This design was run with a modified .lib file in place of the original IHP SG13G2 PDK's. Gate delays, capacitances and power were changed (see the excerpt below), so these are not the results of the original IHP SG13G2. The PDK's .lef, .gds and wire RC files are unchanged.

<file path="src/rtl/uart_core_param.sv">
// Single-clock UART transceiver with configurable width, parity, stop bits and oversampled RX.
// TX takes words through a valid/ready handshake. RX syncs the line and takes a 3-sample majority per bit.
module uart_core_param #(
  parameter int DATA_WIDTH     = 8,
  parameter int PRESCALE_WIDTH = 6
) (
  input  logic                      CLK,
  input  logic                      RST,
  input  logic                      cfg_par_en,
  input  logic                      cfg_par_typ,
  input  logic                      cfg_stop2,
  input  logic [PRESCALE_WIDTH-1:0] cfg_prescale,
  input  logic [DATA_WIDTH-1:0]     tx_data,
  input  logic                      tx_valid,
  output logic                      tx_ready,
  output logic                      tx_busy,
  output logic                      tx_out,
  input  logic                      rx_in,
  output logic [DATA_WIDTH-1:0]     rx_data,
  output logic                      rx_valid,
  output logic                      parity_error,
  output logic                      framing_error
);

  localparam int BW = $clog2(DATA_WIDTH);

  typedef enum logic [2:0] {
    TX_IDLE, TX_START, TX_DATA, TX_PARITY, TX_STOP1, TX_STOP2
  } tx_state_t;

  typedef enum logic [2:0] {
    RX_IDLE, RX_START, RX_DATA, RX_PARITY, RX_STOP
  } rx_state_t;

  // Prescale values below 4 leave no room for three samples around mid-bit.
  logic [PRESCALE_WIDTH-1:0] p_cfg;
  assign p_cfg = (cfg_prescale < PRESCALE_WIDTH'(4)) ? PRESCALE_WIDTH'(4) : cfg_prescale;

  // ---------------- TX ----------------
  tx_state_t                 tx_state_q, tx_state_d;
  logic [PRESCALE_WIDTH-1:0] tx_cnt_q, tx_cnt_d;
  logic [PRESCALE_WIDTH-1:0] tx_p_q, tx_p_d;
  logic [BW-1:0]             tx_bit_q, tx_bit_d;
  logic [DATA_WIDTH-1:0]     tx_shift_q, tx_shift_d;
  logic                      tx_par_en_q, tx_par_en_d;
  logic                      tx_stop2_q, tx_stop2_d;
  logic                      tx_par_q, tx_par_d;
  logic                      tx_cnt_last;

  assign tx_cnt_last = (tx_cnt_q == tx_p_q - PRESCALE_WIDTH'(1));

  always_ff @(posedge CLK or negedge RST) begin
    if (!RST) begin
      tx_state_q  <= TX_IDLE;
      tx_cnt_q    <= '0;
      tx_p_q      <= PRESCALE_WIDTH'(4);
      tx_bit_q    <= '0;
      tx_shift_q  <= '0;
      tx_par_en_q <= 1'b0;
      tx_stop2_q  <= 1'b0;
      tx_par_q    <= 1'b0;
    end else begin
      tx_state_q  <= tx_state_d;
      tx_cnt_q    <= tx_cnt_d;
      tx_p_q      <= tx_p_d;
      tx_bit_q    <= tx_bit_d;
      tx_shift_q  <= tx_shift_d;
      tx_par_en_q <= tx_par_en_d;
      tx_stop2_q  <= tx_stop2_d;
      tx_par_q    <= tx_par_d;
    end
  end

  always_comb begin
    tx_state_d  = tx_state_q;
    tx_cnt_d    = tx_cnt_q;
    tx_p_d      = tx_p_q;
    tx_bit_d    = tx_bit_q;
    tx_shift_d  = tx_shift_q;
    tx_par_en_d = tx_par_en_q;
    tx_stop2_d  = tx_stop2_q;
    tx_par_d    = tx_par_q;
    if (tx_state_q == TX_IDLE) begin
      if (tx_valid) begin
        tx_state_d  = TX_START;
        tx_cnt_d    = '0;
        tx_bit_d    = '0;
        tx_shift_d  = tx_data;
        tx_p_d      = p_cfg;
        tx_par_en_d = cfg_par_en;
        tx_stop2_d  = cfg_stop2;
        tx_par_d    = (^tx_data) ^ cfg_par_typ;
      end
    end else if (tx_cnt_last) begin
      tx_cnt_d = '0;
      case (tx_state_q)
        TX_START:  tx_state_d = TX_DATA;
        TX_DATA: begin
          tx_shift_d = tx_shift_q >> 1;
          tx_bit_d   = tx_bit_q + BW'(1);
          if (tx_bit_q == BW'(DATA_WIDTH - 1))
            tx_state_d = tx_par_en_q ? TX_PARITY : TX_STOP1;
        end
        TX_PARITY: tx_state_d = TX_STOP1;
        TX_STOP1:  tx_state_d = tx_stop2_q ? TX_STOP2 : TX_IDLE;
        default:   tx_state_d = TX_IDLE;
      endcase
    end else begin
      tx_cnt_d = tx_cnt_q + PRESCALE_WIDTH'(1);
    end
  end

  // Line level is decoded straight from the state so reset drives it high at once.
  always_comb begin
    tx_ready = (tx_state_q == TX_IDLE);
    tx_busy  = (tx_state_q != TX_IDLE);
    case (tx_state_q)
      TX_START:  tx_out = 1'b0;
      TX_DATA:   tx_out = tx_shift_q[0];
      TX_PARITY: tx_out = tx_par_q;
      default:   tx_out = 1'b1;
    endcase
  end

  // ---------------- RX ----------------
  rx_state_t                 rx_state_q, rx_state_d;
  logic                      rx_s1_q, rx_s1_d, rx_s2_q, rx_s2_d, rx_prev_q, rx_prev_d;
  logic [PRESCALE_WIDTH-1:0] rx_cnt_q, rx_cnt_d;
  logic [PRESCALE_WIDTH-1:0] rx_p_q, rx_p_d;
  logic [BW-1:0]             rx_bit_q, rx_bit_d;
  logic [DATA_WIDTH-1:0]     rx_shift_q, rx_shift_d;
  logic                      rx_par_en_q, rx_par_en_d;
  logic                      rx_par_typ_q, rx_par_typ_d;
  logic                      rx_par_bit_q, rx_par_bit_d;
  logic                      rx_smp0_q, rx_smp0_d, rx_smp1_q, rx_smp1_d;
  logic [DATA_WIDTH-1:0]     rx_data_q, rx_data_d;
  logic                      rx_valid_q, rx_valid_d;
  logic                      rx_perr_q, rx_perr_d;
  logic                      rx_ferr_q, rx_ferr_d;
  logic [PRESCALE_WIDTH-1:0] rx_c0, rx_c1, rx_c2;
  logic                      rx_cnt_last, rx_maj, rx_par_bad;

  assign rx_c1       = rx_p_q >> 1;
  assign rx_c0       = rx_c1 - PRESCALE_WIDTH'(1);
  assign rx_c2       = rx_c1 + PRESCALE_WIDTH'(1);
  assign rx_cnt_last = (rx_cnt_q == rx_p_q - PRESCALE_WIDTH'(1));
  assign rx_maj      = (rx_smp0_q & rx_smp1_q) | (rx_smp0_q & rx_s2_q) | (rx_smp1_q & rx_s2_q);
  assign rx_par_bad  = rx_par_en_q & ((^rx_shift_q) ^ rx_par_typ_q ^ rx_par_bit_q);

  always_ff @(posedge CLK or negedge RST) begin
    if (!RST) begin
      rx_state_q   <= RX_IDLE;
      rx_s1_q      <= 1'b1;
      rx_s2_q      <= 1'b1;
      rx_prev_q    <= 1'b1;
      rx_cnt_q     <= '0;
      rx_p_q       <= PRESCALE_WIDTH'(4);
      rx_bit_q     <= '0;
      rx_shift_q   <= '0;
      rx_par_en_q  <= 1'b0;
      rx_par_typ_q <= 1'b0;
      rx_par_bit_q <= 1'b0;
      rx_smp0_q    <= 1'b1;
      rx_smp1_q    <= 1'b1;
      rx_data_q    <= '0;
      rx_valid_q   <= 1'b0;
      rx_perr_q    <= 1'b0;
      rx_ferr_q    <= 1'b0;
    end else begin
      rx_state_q   <= rx_state_d;
      rx_s1_q      <= rx_s1_d;
      rx_s2_q      <= rx_s2_d;
      rx_prev_q    <= rx_prev_d;
      rx_cnt_q     <= rx_cnt_d;
      rx_p_q       <= rx_p_d;
      rx_bit_q     <= rx_bit_d;
      rx_shift_q   <= rx_shift_d;
      rx_par_en_q  <= rx_par_en_d;
      rx_par_typ_q <= rx_par_typ_d;
      rx_par_bit_q <= rx_par_bit_d;
      rx_smp0_q    <= rx_smp0_d;
      rx_smp1_q    <= rx_smp1_d;
      rx_data_q    <= rx_data_d;
      rx_valid_q   <= rx_valid_d;
      rx_perr_q    <= rx_perr_d;
      rx_ferr_q    <= rx_ferr_d;
    end
  end

  always_comb begin
    rx_state_d   = rx_state_q;
    rx_s1_d      = rx_in;
    rx_s2_d      = rx_s1_q;
    rx_prev_d    = rx_s2_q;
    rx_cnt_d     = rx_cnt_q;
    rx_p_d       = rx_p_q;
    rx_bit_d     = rx_bit_q;
    rx_shift_d   = rx_shift_q;
    rx_par_en_d  = rx_par_en_q;
    rx_par_typ_d = rx_par_typ_q;
    rx_par_bit_d = rx_par_bit_q;
    rx_smp0_d    = rx_smp0_q;
    rx_smp1_d    = rx_smp1_q;
    rx_data_d    = rx_data_q;
    rx_valid_d   = 1'b0;
    rx_perr_d    = 1'b0;
    rx_ferr_d    = 1'b0;
    if (rx_state_q == RX_IDLE) begin
      // The detection cycle is the first low sample, i.e. count 0 of the start bit.
      if (rx_prev_q && !rx_s2_q) begin
        rx_state_d   = RX_START;
        rx_cnt_d     = PRESCALE_WIDTH'(1);
        rx_bit_d     = '0;
        rx_p_d       = p_cfg;
        rx_par_en_d  = cfg_par_en;
        rx_par_typ_d = cfg_par_typ;
      end
    end else begin
      rx_cnt_d = rx_cnt_last ? '0 : rx_cnt_q + PRESCALE_WIDTH'(1);
      if (rx_cnt_q == rx_c0) rx_smp0_d = rx_s2_q;
      if (rx_cnt_q == rx_c1) rx_smp1_d = rx_s2_q;
      if (rx_cnt_last) begin
        case (rx_state_q)
          RX_START: rx_state_d = RX_DATA;
          RX_DATA: begin
            rx_bit_d = rx_bit_q + BW'(1);
            if (rx_bit_q == BW'(DATA_WIDTH - 1))
              rx_state_d = rx_par_en_q ? RX_PARITY : RX_STOP;
          end
          RX_PARITY: rx_state_d = RX_STOP;
          default: begin end
        endcase
      end
      // Majority decisions come after bit advance so a glitch or stop return to IDLE wins.
      if (rx_cnt_q == rx_c2) begin
        case (rx_state_q)
          RX_START:  if (rx_maj) rx_state_d = RX_IDLE;
          RX_DATA:   rx_shift_d = {rx_maj, rx_shift_q[DATA_WIDTH-1:1]};
          RX_PARITY: rx_par_bit_d = rx_maj;
          RX_STOP: begin
            rx_state_d = RX_IDLE;
            rx_data_d  = rx_shift_q;
            rx_perr_d  = rx_par_bad;
            rx_ferr_d  = !rx_maj;
            rx_valid_d = !rx_par_bad && rx_maj;
          end
          default: begin end
        endcase
      end
    end
  end

  always_comb begin
    rx_data       = rx_data_q;
    rx_valid      = rx_valid_q;
    parity_error  = rx_perr_q;
    framing_error = rx_ferr_q;
  end

endmodule
</file>
<file path="config.mk">
export PLATFORM = ihp-sg13g2
export DESIGN_NAME = uart_core_param
export DESIGN_NICKNAME = d
export VERILOG_FILES = /design/src/rtl/uart_core_param.sv
export SDC_FILE = /design/constraint.sdc
export NUM_CORES = 1
export LEC_CHECK = 0
export ABC_AREA = 1
export BUFFER_PORTS_ARGS = -buffer_cell sg13g2_buf_1
export CORE_MARGIN = 18
export CORE_UTILIZATION = 45
export CTS_CLUSTER_SIZE = 4
export DETAILED_ROUTE_END_ITERATION = 16
export GPL_ROUTABILITY_DRIVEN = 0
export LIB_FILES = /design/modified/sg13g2_stdcell_typ_1p20V_25C.lib
export PLACE_DENSITY = 0.77
export SETUP_SLACK_MARGIN = 0.2
export SLEW_MARGIN = 0
export SYNTH_ARGS = -nofsm -noshare
export SYNTH_HDL_FRONTEND = slang
export SYNTH_SLANG_ARGS = --single-unit
</file>
<file path="constraint.sdc">
create_clock -name CLK -period 2.4 [get_ports CLK]
set_input_delay 0.48 -clock CLK [delete_from_list [all_inputs] [get_ports CLK]]
set_output_delay 0.48 -clock CLK [all_outputs]
set_load 0.01 [all_outputs]
</file>
<file path="ihp-sg13g2_excerpts/config.mk">
# Some lines of ihp-sg13g2/config.mk
# The design's config.mk overrides what is set with ?=.
export DONT_USE_CELLS += \
sg13g2_lgcp_1 \
sg13g2_sighold \
sg13g2_slgcp_1 \
sg13g2_dfrbp_2
export IO_PLACER_V ?= Metal2
export IO_PLACER_H ?= Metal3
export CORE_MARGIN ?= 17.5
export PLACE_DENSITY ?= 0.65
export MIN_ROUTING_LAYER    ?= Metal2
export MAX_ROUTING_LAYER    ?= Metal5
</file>
<file path="ihp-sg13g2_excerpts/tech.lef">
# Some lines of ihp-sg13g2/lef/sg13g2_tech.lef
LAYER Metal1
  TYPE ROUTING ;
  DIRECTION HORIZONTAL ;
  PITCH 0.42 ;
  WIDTH 0.16 ;
END Metal1
LAYER Metal2
  TYPE ROUTING ;
  DIRECTION VERTICAL ;
  PITCH 0.48 ;
  WIDTH 0.20 ;
END Metal2
LAYER Metal3
  TYPE ROUTING ;
  DIRECTION HORIZONTAL ;
  PITCH 0.42 ;
  WIDTH 0.20 ;
END Metal3
LAYER Metal4
  TYPE ROUTING ;
  DIRECTION VERTICAL ;
  PITCH 0.48 ;
  WIDTH 0.20 ;
END Metal4
LAYER Metal5
  TYPE ROUTING ;
  DIRECTION HORIZONTAL ;
  PITCH 0.42 ;
  WIDTH 0.20 ;
END Metal5
# Some lines of ihp-sg13g2/lef/sg13g2_stdcell.lef
SITE CoreSite
  CLASS CORE ;
  SIZE 0.48 BY 3.78 ;
END CoreSite
</file>
<file path="ihp-sg13g2_excerpts/setRC.tcl">
# Some lines of ihp-sg13g2/setRC.tcl
# kohm/um and pF/um, for estimates until the routed wires are extracted.
set_layer_rc -layer Metal2 -resistance 2.53519E-03 -capacitance 1.69121E-04
set_layer_rc -layer Metal3 -resistance 1.54329E-03 -capacitance 1.82832E-04
set_layer_rc -layer Metal4 -resistance 6.31424E-04 -capacitance 1.66454E-04
set_layer_rc -layer Metal5 -resistance 6.84051E-04 -capacitance 8.57431E-05
set_wire_rc -signal -resistance 2.07259E-03 -capacitance 1.73072E-04
set_wire_rc -clock -resistance 2.48603E-03 -capacitance 1.44812E-04
</file>
<file path="ihp-sg13g2_excerpts/modified/cells.lib">
/* modified .lib (not the original values) */
/* An excerpt, not the whole library; the values are the modified ones that the flow read. Cells:
   for some kinds of gate, the type with the most instances after synthesis of run 1. Some cells of
   the worst setup path after synthesis of run 1 are included. Delay tables are given for some arcs
   of that path, cut to the rows and columns near its slews and loads. Of an arc's conditions, only
   those that set its delay on the path are kept. The other tables are samples, cut to their first
   index points. Other cells, attributes and tables are omitted. */
/* /design/modified/sg13g2_stdcell_typ_1p20V_25C.lib (modified) */
library (sg13g2_stdcell_typ_1p20V_25C) {
  delay_model : table_lookup;
  capacitive_load_unit (1,pf);
  leakage_power_unit : "1pW";
  time_unit : "1ns";
  voltage_unit : "1V";
  input_threshold_pct_fall : 50;
  input_threshold_pct_rise : 50;
  nom_voltage : 1.2;
  output_threshold_pct_fall : 50;
  output_threshold_pct_rise : 50;
  slew_lower_threshold_pct_fall : 20;
  slew_lower_threshold_pct_rise : 20;
  slew_upper_threshold_pct_fall : 80;
  slew_upper_threshold_pct_rise : 80;
  power_lut_template (POWER_7x7ds1) {
    variable_1 : input_transition_time;
    variable_2 : total_output_net_capacitance;
  }
  lu_table_template (TIMING_DELAY_7x7ds1) {
    variable_1 : input_net_transition;
    variable_2 : total_output_net_capacitance;
  }
  power_lut_template (passive_POWER_7x1ds1) {
    variable_1 : input_transition_time;
  }
  cell (sg13g2_a21oi_1) {
    area : 9.072;
    cell_leakage_power : 131.649;
    pin (Y) {
      direction : "output";
      function : "!((A1*A2)+B1)";
      max_capacitance : 0.3;
    }
    pin (A1) {
      direction : "input";
      capacitance : 0.0030742;
    }
    pin (A2) {
      direction : "input";
      capacitance : 0.00311048;
    }
    pin (B1) {
      direction : "input";
      capacitance : 0.00293586;
    }
  }
  cell (sg13g2_a21oi_2) {
    area : 14.5152;
    pin (Y) {
      direction : "output";
      function : "!((A1*A2)+B1)";
      max_capacitance : 0.6;
      timing () {
        related_pin : "A1";
        timing_sense : negative_unate;
        timing_type : combinational;
        cell_fall (TIMING_DELAY_7x7ds1) {
          index_1 ("0.0186, 0.0966");
          index_2 ("0.001, 0.0468");
          values ( \
            "0.0581121, 0.215143", \
            "0.102595, 0.282813" \
          );
        }
      }
    }
    pin (A1) {
      direction : "input";
      capacitance : 0.0059293;
    }
    pin (A2) {
      direction : "input";
      capacitance : 0.00620189;
    }
    pin (B1) {
      direction : "input";
      capacitance : 0.00575291;
    }
  }
  cell (sg13g2_and2_1) {
    area : 9.072;
    cell_leakage_power : 269.716;
    pin (X) {
      direction : "output";
      function : "(A*B)";
      max_capacitance : 0.3;
      timing () {
        related_pin : "A";
        timing_sense : positive_unate;
        timing_type : combinational;
        cell_rise (TIMING_DELAY_7x7ds1) {
          index_1 ("0.0186, 0.0966");
          index_2 ("0.001, 0.0234");
          values ( \
            "0.109391, 0.222885", \
            "0.162504, 0.277604" \
          );
        }
      }
    }
    pin (A) {
      direction : "input";
      capacitance : 0.00251713;
    }
    pin (B) {
      direction : "input";
      capacitance : 0.00251076;
    }
  }
  cell (sg13g2_buf_8) {
    area : 23.5872;
    cell_leakage_power : 879.716;
    pin (X) {
      direction : "output";
      function : "A";
      max_capacitance : 2.4;
      timing () {
        related_pin : "A";
        timing_sense : positive_unate;
        timing_type : combinational;
        cell_rise (TIMING_DELAY_7x7ds1) {
          index_1 ("0.0966, 0.174, 0.3294");
          index_2 ("0.001, 0.1872");
          values ( \
            "0.15457, 0.276697", \
            "0.195155, 0.320522", \
            "0.253843, 0.386574" \
          );
        }
      }
    }
    pin (A) {
      direction : "input";
      capacitance : 0.00925104;
    }
  }
  cell (sg13g2_dfrbpq_1) {
    area : 48.9888;
    cell_leakage_power : 556.462;
    pin (Q) {
      direction : "output";
      function : "IQ";
      max_capacitance : 0.3;
      timing () {
        related_pin : "CLK";
        timing_sense : non_unate;
        timing_type : rising_edge;
        cell_fall (TIMING_DELAY_7x7ds1) {
          index_1 ("0.0186, 0.0966");
          index_2 ("0.001, 0.0234, 0.039");
          values ( \
            "0.277713, 0.376412, 0.438716", \
            "0.345409, 0.444335, 0.506885" \
          );
        }
      }
    }
    pin (CLK) {
      direction : "input";
      capacitance : 0.00274198;
      internal_power () {
        rise_power (passive_POWER_7x1ds1) {
          index_1 ("0.0186, 0.0966, 0.174");
          values ( \
            "0.0107154, 0.0103407, 0.0103663" \
          );
        }
      }
    }
    pin (D) {
      direction : "input";
      capacitance : 0.00140542;
    }
    pin (RESET_B) {
      direction : "input";
      capacitance : 0.00503579;
    }
    ff (IQ,IQN) {
      clear : "RESET_B'";
      clocked_on : "CLK";
      next_state : "D";
    }
  }
  cell (sg13g2_inv_1) {
    area : 5.4432;
    cell_leakage_power : 61.1131;
    pin (Y) {
      direction : "output";
      function : "!(A)";
      max_capacitance : 0.3;
      timing () {
        related_pin : "A";
        timing_sense : negative_unate;
        timing_type : combinational;
        cell_rise (TIMING_DELAY_7x7ds1) {
          index_1 ("0.0186, 0.0966");
          index_2 ("0.001, 0.0234, 0.039");
          values ( \
            "0.0298188, 0.123101, 0.185799", \
            "0.0577584, 0.1847, 0.249896" \
          );
        }
      }
    }
    pin (A) {
      direction : "input";
      capacitance : 0.00246601;
    }
  }
  cell (sg13g2_mux2_1) {
    area : 18.144;
    cell_leakage_power : 243.876;
    pin (X) {
      direction : "output";
      function : "(!S*A0)+(S*A1)";
      max_capacitance : 0.3;
      timing () {
        related_pin : "A0";
        timing_sense : positive_unate;
        timing_type : combinational;
        cell_rise (TIMING_DELAY_7x7ds1) {
          index_1 ("0.0186, 0.0966, 0.174");
          index_2 ("0.001, 0.0234");
          values ( \
            "0.105757, 0.200291", \
            "0.153296, 0.248276", \
            "0.185647, 0.281822" \
          );
        }
      }
    }
    pin (A0) {
      direction : "input";
      capacitance : 0.00228005;
    }
    pin (A1) {
      direction : "input";
      capacitance : 0.00236538;
    }
    pin (S) {
      direction : "input";
      capacitance : 0.00414125;
    }
  }
  cell (sg13g2_nand2_1) {
    area : 7.2576;
    cell_leakage_power : 88.5577;
    pin (Y) {
      direction : "output";
      function : "!(A*B)";
      max_capacitance : 0.3;
    }
    pin (A) {
      direction : "input";
      capacitance : 0.00210673;
    }
    pin (B) {
      direction : "input";
      capacitance : 0.00217403;
    }
  }
  cell (sg13g2_nand2_2) {
    area : 10.8864;
    pin (Y) {
      direction : "output";
      function : "!(A*B)";
      max_capacitance : 0.6;
      timing () {
        related_pin : "A";
        timing_sense : negative_unate;
        timing_type : combinational;
        cell_rise (TIMING_DELAY_7x7ds1) {
          index_1 ("0.174, 0.3294, 0.6408");
          index_2 ("0.001, 0.0468, 0.078");
          values ( \
            "0.0963268, 0.327556, 0.428438", \
            "0.117898, 0.432851, 0.55993", \
            "0.140786, 0.584795, 0.756297" \
          );
        }
      }
    }
    pin (A) {
      direction : "input";
      capacitance : 0.00408188;
    }
    pin (B) {
      direction : "input";
      capacitance : 0.00417058;
    }
  }
  cell (sg13g2_nor2_1) {
    area : 7.2576;
    cell_leakage_power : 125.214;
    pin (Y) {
      direction : "output";
      function : "!(A+B)";
      max_capacitance : 0.3;
    }
    pin (A) {
      direction : "input";
      capacitance : 0.00258458;
    }
    pin (B) {
      direction : "input";
      capacitance : 0.0024812;
    }
  }
  cell (sg13g2_nor3_2) {
    area : 16.3296;
    pin (Y) {
      direction : "output";
      function : "!(A+B+C)";
      max_capacitance : 0.6;
      timing () {
        related_pin : "C";
        timing_sense : negative_unate;
        timing_type : combinational;
        cell_rise (TIMING_DELAY_7x7ds1) {
          index_1 ("0.0966, 0.174");
          index_2 ("0.001, 0.0468");
          values ( \
            "0.135578, 0.551536", \
            "0.163393, 0.611224" \
          );
        }
      }
    }
    pin (A) {
      direction : "input";
      capacitance : 0.00489574;
    }
    pin (B) {
      direction : "input";
      capacitance : 0.00488903;
    }
    pin (C) {
      direction : "input";
      capacitance : 0.00473607;
    }
  }
  cell (sg13g2_o21ai_1) {
    area : 9.072;
    cell_leakage_power : 216.554;
    pin (Y) {
      direction : "output";
      function : "!((A1+A2)*B1)";
      max_capacitance : 0.3;
      timing () {
        related_pin : "A1";
        timing_sense : negative_unate;
        timing_type : combinational;
        cell_rise (TIMING_DELAY_7x7ds1) {
          index_1 ("0.0186, 0.0966, 0.174");
          index_2 ("0.001, 0.0234, 0.039");
          values ( \
            "0.104273, 0.348858, 0.516335", \
            "0.148743, 0.39941, 0.567328", \
            "0.177659, 0.442673, 0.611206" \
          );
        }
      }
      internal_power () {
        related_pin : "B1";
        rise_power (POWER_7x7ds1) {
          index_1 ("0.0186, 0.0966");
          index_2 ("0.001, 0.0234");
          values ( \
            "0.00144996, 0.00188966", \
            "0.00131865, 0.00168758" \
          );
        }
      }
    }
    pin (A1) {
      direction : "input";
      capacitance : 0.00296696;
    }
    pin (A2) {
      direction : "input";
      capacitance : 0.00293973;
    }
    pin (B1) {
      direction : "input";
      capacitance : 0.00282447;
    }
  }
  cell (sg13g2_or2_1) {
    area : 9.072;
    cell_leakage_power : 133.278;
    pin (X) {
      direction : "output";
      function : "(A+B)";
      max_capacitance : 0.3;
      timing () {
        related_pin : "A";
        timing_sense : positive_unate;
        timing_type : combinational;
        cell_rise (TIMING_DELAY_7x7ds1) {
          index_1 ("0.0186, 0.0966");
          index_2 ("0.001, 0.0234");
          values ( \
            "0.115552, 0.250799", \
            "0.191737, 0.328057" \
          );
        }
      }
    }
    pin (A) {
      direction : "input";
      capacitance : 0.00204906;
    }
    pin (B) {
      direction : "input";
      capacitance : 0.00190661;
    }
  }
  cell (sg13g2_xnor2_1) {
    area : 14.5152;
    cell_leakage_power : 327.209;
    pin (Y) {
      direction : "output";
      function : "!(A^B)";
      max_capacitance : 0.3;
      timing () {
        related_pin : "B";
        timing_sense : positive_unate;
        timing_type : combinational;
        when : "A";
        cell_rise (TIMING_DELAY_7x7ds1) {
          index_1 ("0.0966, 0.174");
          index_2 ("0.001, 0.0234");
          values ( \
            "0.159526, 0.268173", \
            "0.19347, 0.303537" \
          );
        }
      }
      internal_power () {
        related_pin : "B";
        rise_power (POWER_7x7ds1) {
          index_1 ("0.0186, 0.0966");
          index_2 ("0.001, 0.0234, 0.039");
          values ( \
            "0.00556826, 0.00554512, 0.00541879", \
            "0.00533223, 0.00544258, 0.00541577" \
          );
        }
      }
    }
    pin (A) {
      direction : "input";
      capacitance : 0.00449743;
    }
    pin (B) {
      direction : "input";
      capacitance : 0.00407065;
    }
  }
}
</file>
The following results are with the modified .lib, not the original.
The excerpt's cells in the synthesized netlist of run 1
Cells by type: dfrbpq_1 (count 74, area 3625.2 um^2); o21ai_1 (count 70, area 635.0 um^2); nand2_1 (count 70, area 508.0 um^2); inv_1 (count 54, area 293.9 um^2); xnor2_1 (count 38, area 551.6 um^2); nor2_1 (count 31, area 225.0 um^2); a21oi_1 (count 25, area 226.8 um^2); nand2_2 (count 19, area 206.8 um^2); mux2_1 (count 8, area 145.2 um^2); buf_8 (count 6, area 141.5 um^2); a21oi_2 (count 2, area 29.0 um^2); nor3_2 (count 1, area 16.3 um^2); and2_1 (count 1, area 9.1 um^2); or2_1 (count 1, area 9.1 um^2); types not in the excerpt (19) (count 75, area 820.1 um^2); total (count 475, area 7442.6 um^2).

Worst setup path after synthesis of run 1, arc by arc
Ideal clock, no wire load.

Path type: reg-to-reg. Clock arrival at the launching flip-flop: 0.0000 ns.

Arcs: dfrbpq_1 (timing arc CLK -> Q, edge in and out rise -> fall, input slew 0.0000 ns, fanout 4, load 0.0123 pF, arc delay 0.3112 ns); nor2_2 (timing arc A -> Y, edge in and out fall -> rise, input slew 0.0842 ns, fanout 2, load 0.0082 pF, arc delay 0.1611 ns); nand2_2 (timing arc A -> Y, edge in and out rise -> fall, input slew 0.1214 ns, fanout 3, load 0.0133 pF, arc delay 0.1749 ns); nor3_2 (timing arc C -> Y, edge in and out fall -> rise, input slew 0.1360 ns, fanout 1, load 0.0041 pF, arc delay 0.1789 ns); xnor2_1 (timing arc B -> Y, edge in and out rise -> rise, input slew 0.1569 ns, fanout 1, load 0.0044 pF, arc delay 0.2024 ns); nand2_2 (timing arc B -> Y, edge in and out rise -> fall, input slew 0.1402 ns, fanout 1, load 0.0046 pF, arc delay 0.1501 ns); nor2_2 (timing arc B -> Y, edge in and out fall -> rise, input slew 0.0806 ns, fanout 3, load 0.0101 pF, arc delay 0.1550 ns); nand3_1 (timing arc A -> Y, edge in and out rise -> fall, input slew 0.1349 ns, fanout 2, load 0.0064 pF, arc delay 0.2323 ns); nand2_2 (timing arc A -> Y, edge in and out fall -> rise, input slew 0.2044 ns, fanout 1, load 0.0094 pF, arc delay 0.1460 ns); buf_8 (timing arc A -> X, edge in and out rise -> rise, input slew 0.1225 ns, fanout 10, load 0.0450 pF, arc delay 0.1972 ns); buf_16 (timing arc A -> X, edge in and out rise -> rise, input slew 0.0658 ns, fanout 10, load 0.0338 pF, arc delay 0.1408 ns); a21oi_2 (timing arc A1 -> Y, edge in and out rise -> fall, input slew 0.0405 ns, fanout 1, load 0.0014 pF, arc delay 0.0721 ns).

Arrival: 2.1219 ns. Data required time: 2.1550 ns. Path slack: 0.0332 ns.

The following results are with the modified .lib, not the original.
==> results of run 1 <==
-- cells in the mapped netlist (3+ instances only) --
library cell / count
inv_1: 54
nand3_1: 16
xor2_1: 6
a21oi_1: 25
xnor2_1: 38
nor2b_1: 6
dfrbpq_1: 74
nand4_1: 4
buf_8: 6
nor3_1: 6
nand2b_1: 5
o21ai_1: 70
nand2_1: 70
nand2_2: 19
nor2_2: 12
buf_4: 3
mux2_1: 8
nor4_1: 3
nor2_1: 31
-- how the worst min path moves through the flow --
| stage | from | to | slack, ps |
|---|---|---|---|
| floorplan | rx_s1_q$_DFF_PN1_ | rx_prev_d$_DFF_PN1_ | 340 |
| global placement | rx_s1_q$_DFF_PN1_ | rx_prev_d$_DFF_PN1_ | 340 |
| detailed placement | rx_s1_q$_DFF_PN1_ | rx_prev_d$_DFF_PN1_ | 340 |
| CTS | rx_in | rx_s1_q$_DFF_PN1_ | 50 |
| global route | rx_in | rx_s1_q$_DFF_PN1_ | 70 |
| finish | rx_in | rx_s1_q$_DFF_PN1_ | 130 |
-- worst register-to-register path, stage delays in order (launching register included) --
cell and delay, ps:
dfrbpq_2 360, nor2_2 150, nand2_2 190, buf_1 180
xnor2_1 160, xnor2_1 220, nor2_2 170, nand3_1 240
nand2_2 230, buf_2 240, buf_8 160, nand2_2 110
o21ai_1 110
-- what timing repair did --
action | CTS | global route
endpoints found under the setup margin | 62 | 74
pin swaps | 30 | 24
setup buffers | 18 | 22
gates cloned | 0 | 0
resized for setup | 50 | 46
-- logic make-up (layout without fill, tap and decap cells) --
family                 Yosys count  count (layout)  synth area share
flip-flops                      74              74             0.487
XOR/XNOR                        44              44            0.0858
buffers and inverters           72             231            0.0807
multiplexers                     8               8            0.0195
AND/OR/NAND/NOR                178             178             0.204
AO/OA/AOI/OAI                   99              99             0.123
-- power breakdown --
part | switching, mW | total [mW] | internal (mW)
Combinational | 1.03 | 1.82 | 0.790
Sequential | 0.165 | 2.27 | 2.11
Clock | 0.350 | 0.851 | 0.500
Total | 1.55 | 4.95 | 3.40
-- metal layers --
layer | routed length (microns) | global-route usage | part of all wire
Metal2 | 7850 | 0.187 | 0.57
Metal4 | 631 | 0.000850 | 0.046
Metal3 | 5380 | 0.0938 | 0.39
Metal5 | 2 | 0 | 0.00014
-- flip-flops by register name, indices dropped and copies added (netlist names), 3 cells and up --
name and cells:
rx_data 8, rx_shift_q 8, tx_shift_q 8, rx_cnt_q 6, rx_p_q 6, tx_cnt_q 6
tx_p_q 6, rx_bit_q 3, rx_state_q 3, tx_bit_q 3, tx_state_q 3
-- through the flow --
| stage | cell area, sq um | power [mW] | setup TNS, ps |
|---|---|---|---|
| floorplan | 7490 | 3.30 | 0 |
| global placement | 7970 | 3.59 | -935 |
| detailed placement | 7970 | 3.67 | -4770 |
| CTS | 8860 | 4.73 | -4390 |
| global route | 9230 | 5.24 | -19700 |
| finish | 9230 | 4.95 | -8020 |
-- layout make-up --
| cell class | count | area, sq um |
|---|---|---|
| fillers | 809 | 6760 |
| flip-flops and latches | 74 | 3650 |
| multi-input cells | 329 | 3410 |
| repair buffers | 142 | 1300 |
| clock buffers | 31 | 504 |
| inverters | 58 | 368 |
==> qor.yml, run 1 <==
status:
  status: "finished, violations left"
  violations: "max-fanout violations, negative setup slack"
grt:
  grt_use_total: 0.0676
  grt_pass1_wl_microns: 21000
  antenna_found_initial: 0
  overflow: 0
  grt_pass1_vias: 3425
  grt_max_degree: 17
floorplan:
  placementRows: 33
  fp.dieH_microns: 165
  start_util: 0.466
  core_sq_mm: 0.0160
  die_w_microns: 165
  die-area_sq_mm: 0.0271
  taps: 0
  io_pins: 35
timing:
  worstMarginPinSlew_ps: 410
  fmax_mhz: 360
  rsz0062_at_grt: "true"
  post-route-min-period_ps: 2780
  hold_ws_ps: 135
  period_share: 1.16
  fin_ws_ps: -378
  slew_headroom: 0.836
  setup_viol: 53
  drv_fanout: 1
  slew_violations: 0
  fin_skew_ps: 7.66
  finalHoldViolCount: 0
synthesis:
  synth_top_area_share: 0.487
  synthesis.area_sq_mm: 0.00744
  syn_nets: 496
  synth_seq_cells: 74
  syn_area_per_cell_sq_um: 15.7
  synth_area_leaders: "dfrbpq_1 49%, o21ai_1 8.5%, xnor2_1 7.4%"
  ys_warn_count: 1
  synthCells: 475
  synth_top_cell_by_area: "dfrbpq_1"
  synth_ff_type: "dfrbpq_1"
  yosysUniqueCellTypes: 33
  ys_seq_area_frac: 0.487
critical_path:
  rr_worst_depth: 12
  regToRegSetupSlack_ps: -380
  path_depth: 12
  cp_top_family: "simple AND/OR/NAND/NOR gates"
  crit_top_cell: "nand2_2"
  cp.buffers_inverters: 3
  start_kind: "flip-flop"
  cpPeakStageDelay_ps: 360
  worstPathMaxFanout: 7
  end_kind: "flip-flop"
  path_class: "flip-flop to flip-flop"
  worstPathCellList: "nor2_2 -> nand2_2 -> buf_1 -> xnor2_1 -> xnor2_1 -> nor2_2 -> nand3_1 -> nand2_2 -> buf_2 -> buf_8 -> nand2_2 -> o21ai_1"
  arrival_ps: 3120
  cp_slowest_cell: "dfrbpq_2"
  required_ps: 2750
  worstSetupEndpoint: "tx_shift_q[4]$_DFFE_PN0P_"
  startpoint: "tx_p_q[0]$_DFFE_PN0P_"
  reg2reg_to: "tx_shift_q[4]$_DFFE_PN0P_"
  r2r-start: "tx_p_q[0]$_DFFE_PN0P_"
route:
  postRouteAntennaNets: 0
  dr.pass1.iters: 4
  routed_wl_microns: 13900
  routed-via-count: 3702
  wl_per_cell_microns: 21.9
  drc: 0
  vias_per_cell: 5.84
  drtIter0Drc: 365
cts:
  path_clk_slew_ps: 70
  ctsHoldBuffers: 0
  clockRootBuffer: "buf_4"
  cts_tree: "done"
  clk_path_buf_depth: 2
  clock_latency_ps: 610
  clkSinkCount: 74
  h-tree-depth: 4
  cts_buffers: 17
finish:
  final_common_cell: "buf_1"
  diodes: 0
  fin_cells: 634
  area_growth_pct: 24.0
  utilization: 0.577
  final_cell_mix: "125 x buf_1, 70 x o21ai_1, 61 x dfrbpq_1"
  fin_nets: 643
  layout-drive-gt1-share: 0.243
power:
  leakage_nw: 882
  cellPowerDensity_mw_per_mm2: 536
  vdd_drop_max_mv: 4.56
placement:
  place_ws_ps: -227
  dp_hpwl_microns: 9530
  dp_cells: 563
  port-buffer-count: 34
hold_path:
  hold_class: "primary input to flip-flop"
  whs_path_depth: 2
job:
  maxCapViolations: 0
Note: power is estimated with default switching activity, not from simulation.
==> run 2, diff against run 1 <==
--- a/config.mk
+++ b/config.mk
@@ -9,6 +9,7 @@
 export BUFFER_PORTS_ARGS = -buffer_cell sg13g2_buf_1
 export CORE_MARGIN = 18
 export CORE_UTILIZATION = 45
+export CTS_BUF_LIST = sg13g2_buf_4 sg13g2_buf_8 sg13g2_buf_16
 export CTS_CLUSTER_SIZE = 4
 export DETAILED_ROUTE_END_ITERATION = 16
 export GPL_ROUTABILITY_DRIVEN = 0
The following results are with the modified .lib, not the original.
==> run 2 against run 1 <==
Net effect: critical path type unchanged; critical endpoint is now rx_cnt_q[1]$_DFFE_PN0P_; highest routed layer unchanged; die area unchanged; routed wire length increased by 4.0%; utilization grew 2.3 points; clock power grew 61%; the flow still finishes with violations (max-fanout violations, negative setup slack); cell count rose by 0.95%.
==> qor.yml, run 2 (synthesis results as in run 1) <==
status:
  status: "finished, violations left"
  violations: "max-fanout violations, negative setup slack"
cts:
  clock_latency_ps: 850
  h-tree-depth: 4
  path_clk_slew_ps: 70
  cts_tree: "done"
  clkSinkCount: 74
  clk_path_buf_depth: 2
  cts_buffers: 17
  clockRootBuffer: "buf_4"
route:
  drtIter0Drc: 301
  postRouteAntennaNets: 0
  dr.pass1.iters: 5
  drc: 0
  routed-via-count: 3814
  metal3WireLength_microns: 5380
  metal4_length_microns: 950
  metal2_length_microns: 8080
  routed_wl_microns: 14400
  wl_per_cell_microns: 22.5
  vias_per_cell: 5.96
finish:
  fin_nets: 649
  finalInstanceArea_sq_mm: 0.00959
  diodes: 0
  fin_cells: 640
  layout-drive-gt1-share: 0.223
  area_growth_pct: 28.8
  final_cell_mix: "114 x buf_1, 70 x o21ai_1, 62 x inv_1, 62 x dfrbpq_1, 48 x nand2_1"
  final_common_cell: "buf_1"
  utilization: 0.600
  fillCellCount: 777
placement:
  dp_hpwl_microns: 9530
  port-buffer-count: 34
  placed_cell_area_sq_mm: 0.00797
  dp_cells: 563
timing:
  slew_violations: 0
  rsz0062_at_grt: "true"
  post-route-min-period_ps: 2830
  fin_ws_ps: -428
  period_share: 1.18
  drv_fanout: 1
  worstMarginPinSlew_ps: 580
  setup_viol: 56
  fmax_mhz: 354
  slew_headroom: 0.769
  fin_skew_ps: 13.5
  finalHoldViolCount: 0
critical_path:
  worstPathCellList: "nor2_2 -> nand4_1 -> nand3_1 -> nor2b_2 -> nand2_2 -> nand2_2 -> buf_1 -> buf_1 -> buf_8 -> o21ai_1"
  end_kind: "flip-flop"
  path_class: "flip-flop to flip-flop"
  arrival_ps: 3440
  cp.buffers_inverters: 3
  cpPeakStageDelay_ps: 400
  start_kind: "flip-flop"
  cp_top_family: "simple AND/OR/NAND/NOR gates"
  worstPathMaxFanout: 5
  cp_slowest_cell: "dfrbpq_2"
  required_ps: 3010
floorplan:
  die-area_sq_mm: 0.0271
  io_pins: 35
  placementRows: 33
  core_sq_mm: 0.0160
  start_util: 0.466
  taps: 0
  fp.dieH_microns: 165
  die_w_microns: 165
grt:
  grt_pass1_wl_microns: 22000
  grt_max_degree: 17
  grt_pass1_vias: 3539
  antenna_found_initial: 0
  overflow: 0
  grt_use_total: 0.0713
hold_path:
  hold_class: "primary input to flip-flop"
job:
  maxCapViolations: 0
power:
  cellPowerDensity_mw_per_mm2: 574
  seqPwrFrac: 0.413
  p_sw_mw: 1.67
  combPwrFrac: 0.339
  switching_share: 0.304
  intPower_mw: 3.83
  leakage_nw: 854
  vdd_drop_max_mv: 6.75
  power.total_mw: 5.50
  clkPwrFrac: 0.249
-- run 2: worst paths after layout --
path                                       start                        end  slack (ps)  depth (start not counted)
setup / recovery           rx_p_q[1]$_DFFE_PN0P_    rx_cnt_q[1]$_DFFE_PN0P_        -430                         10
hold / removal                   cfg_prescale[5]      tx_p_q[5]$_DFFE_PN0P_          30                          2
setup reg to reg           rx_p_q[1]$_DFFE_PN0P_    rx_cnt_q[1]$_DFFE_PN0P_        -430                         10
hold reg to reg                rx_s1_q$_DFF_PN1_        rx_prev_d$_DFF_PN1_         370                          0
max in group asynchronous                    RST    rx_cnt_q[4]$_DFFE_PN0P_        1470                          3
min in group asynchronous                    RST  tx_state_q[1]$_DFFE_PN0P_         360                          2
-- run 2: layout make-up --
cell class	count	area, sq um	area share
clock buffers	17	740	0.0772
clock inverters	14	76.2	0.00795
inverters	58	359	0.0375
multi-input cells	329	3390	0.354
flip-flops and latches	74	3650	0.380
repair buffers	148	1370	0.143
-- run 2: per-stage QoR --
step	TNS [ps]	hold WS [ps]	worst slack, ps
final	-14360	28.7	-428
after global routing	-24540	13.2	-644
after CTS	-5090	7.74	-212
after detailed placement	-4770	339	-227
after global placement	-935	341	-133
after floorplan	0	337	48.2
-- run 2: timing repair --
action                                 4_1_cts  5_1_grt
setup endpoints to repair                   62       74
hold buffers                                 6        0
gates resized for setup                     51       37
pin swaps                                   26       19
endpoints found under the hold margin        6        0
setup buffers                               21       19
-- run 2: power groups by stage --
stage | clock network, mW | registers, mW | logic, mW
2_1_floorplan | 0 | 2.25 | 1.05
6_report | 1.37 | 2.27 | 1.86
5_1_grt | 1.44 | 2.30 | 2.06
3_5_place_dp | 0 | 2.28 | 1.38
3_3_place_gp | 0 | 2.27 | 1.32
4_1_cts | 1.39 | 2.26 | 1.61
-- run 2: per-layer routing --
layer,global-route usage,part of all wire
Metal3,0.0970,0.37
Metal4,0.00153,0.066
Metal5,0,0.00090
Metal2,0.199,0.56
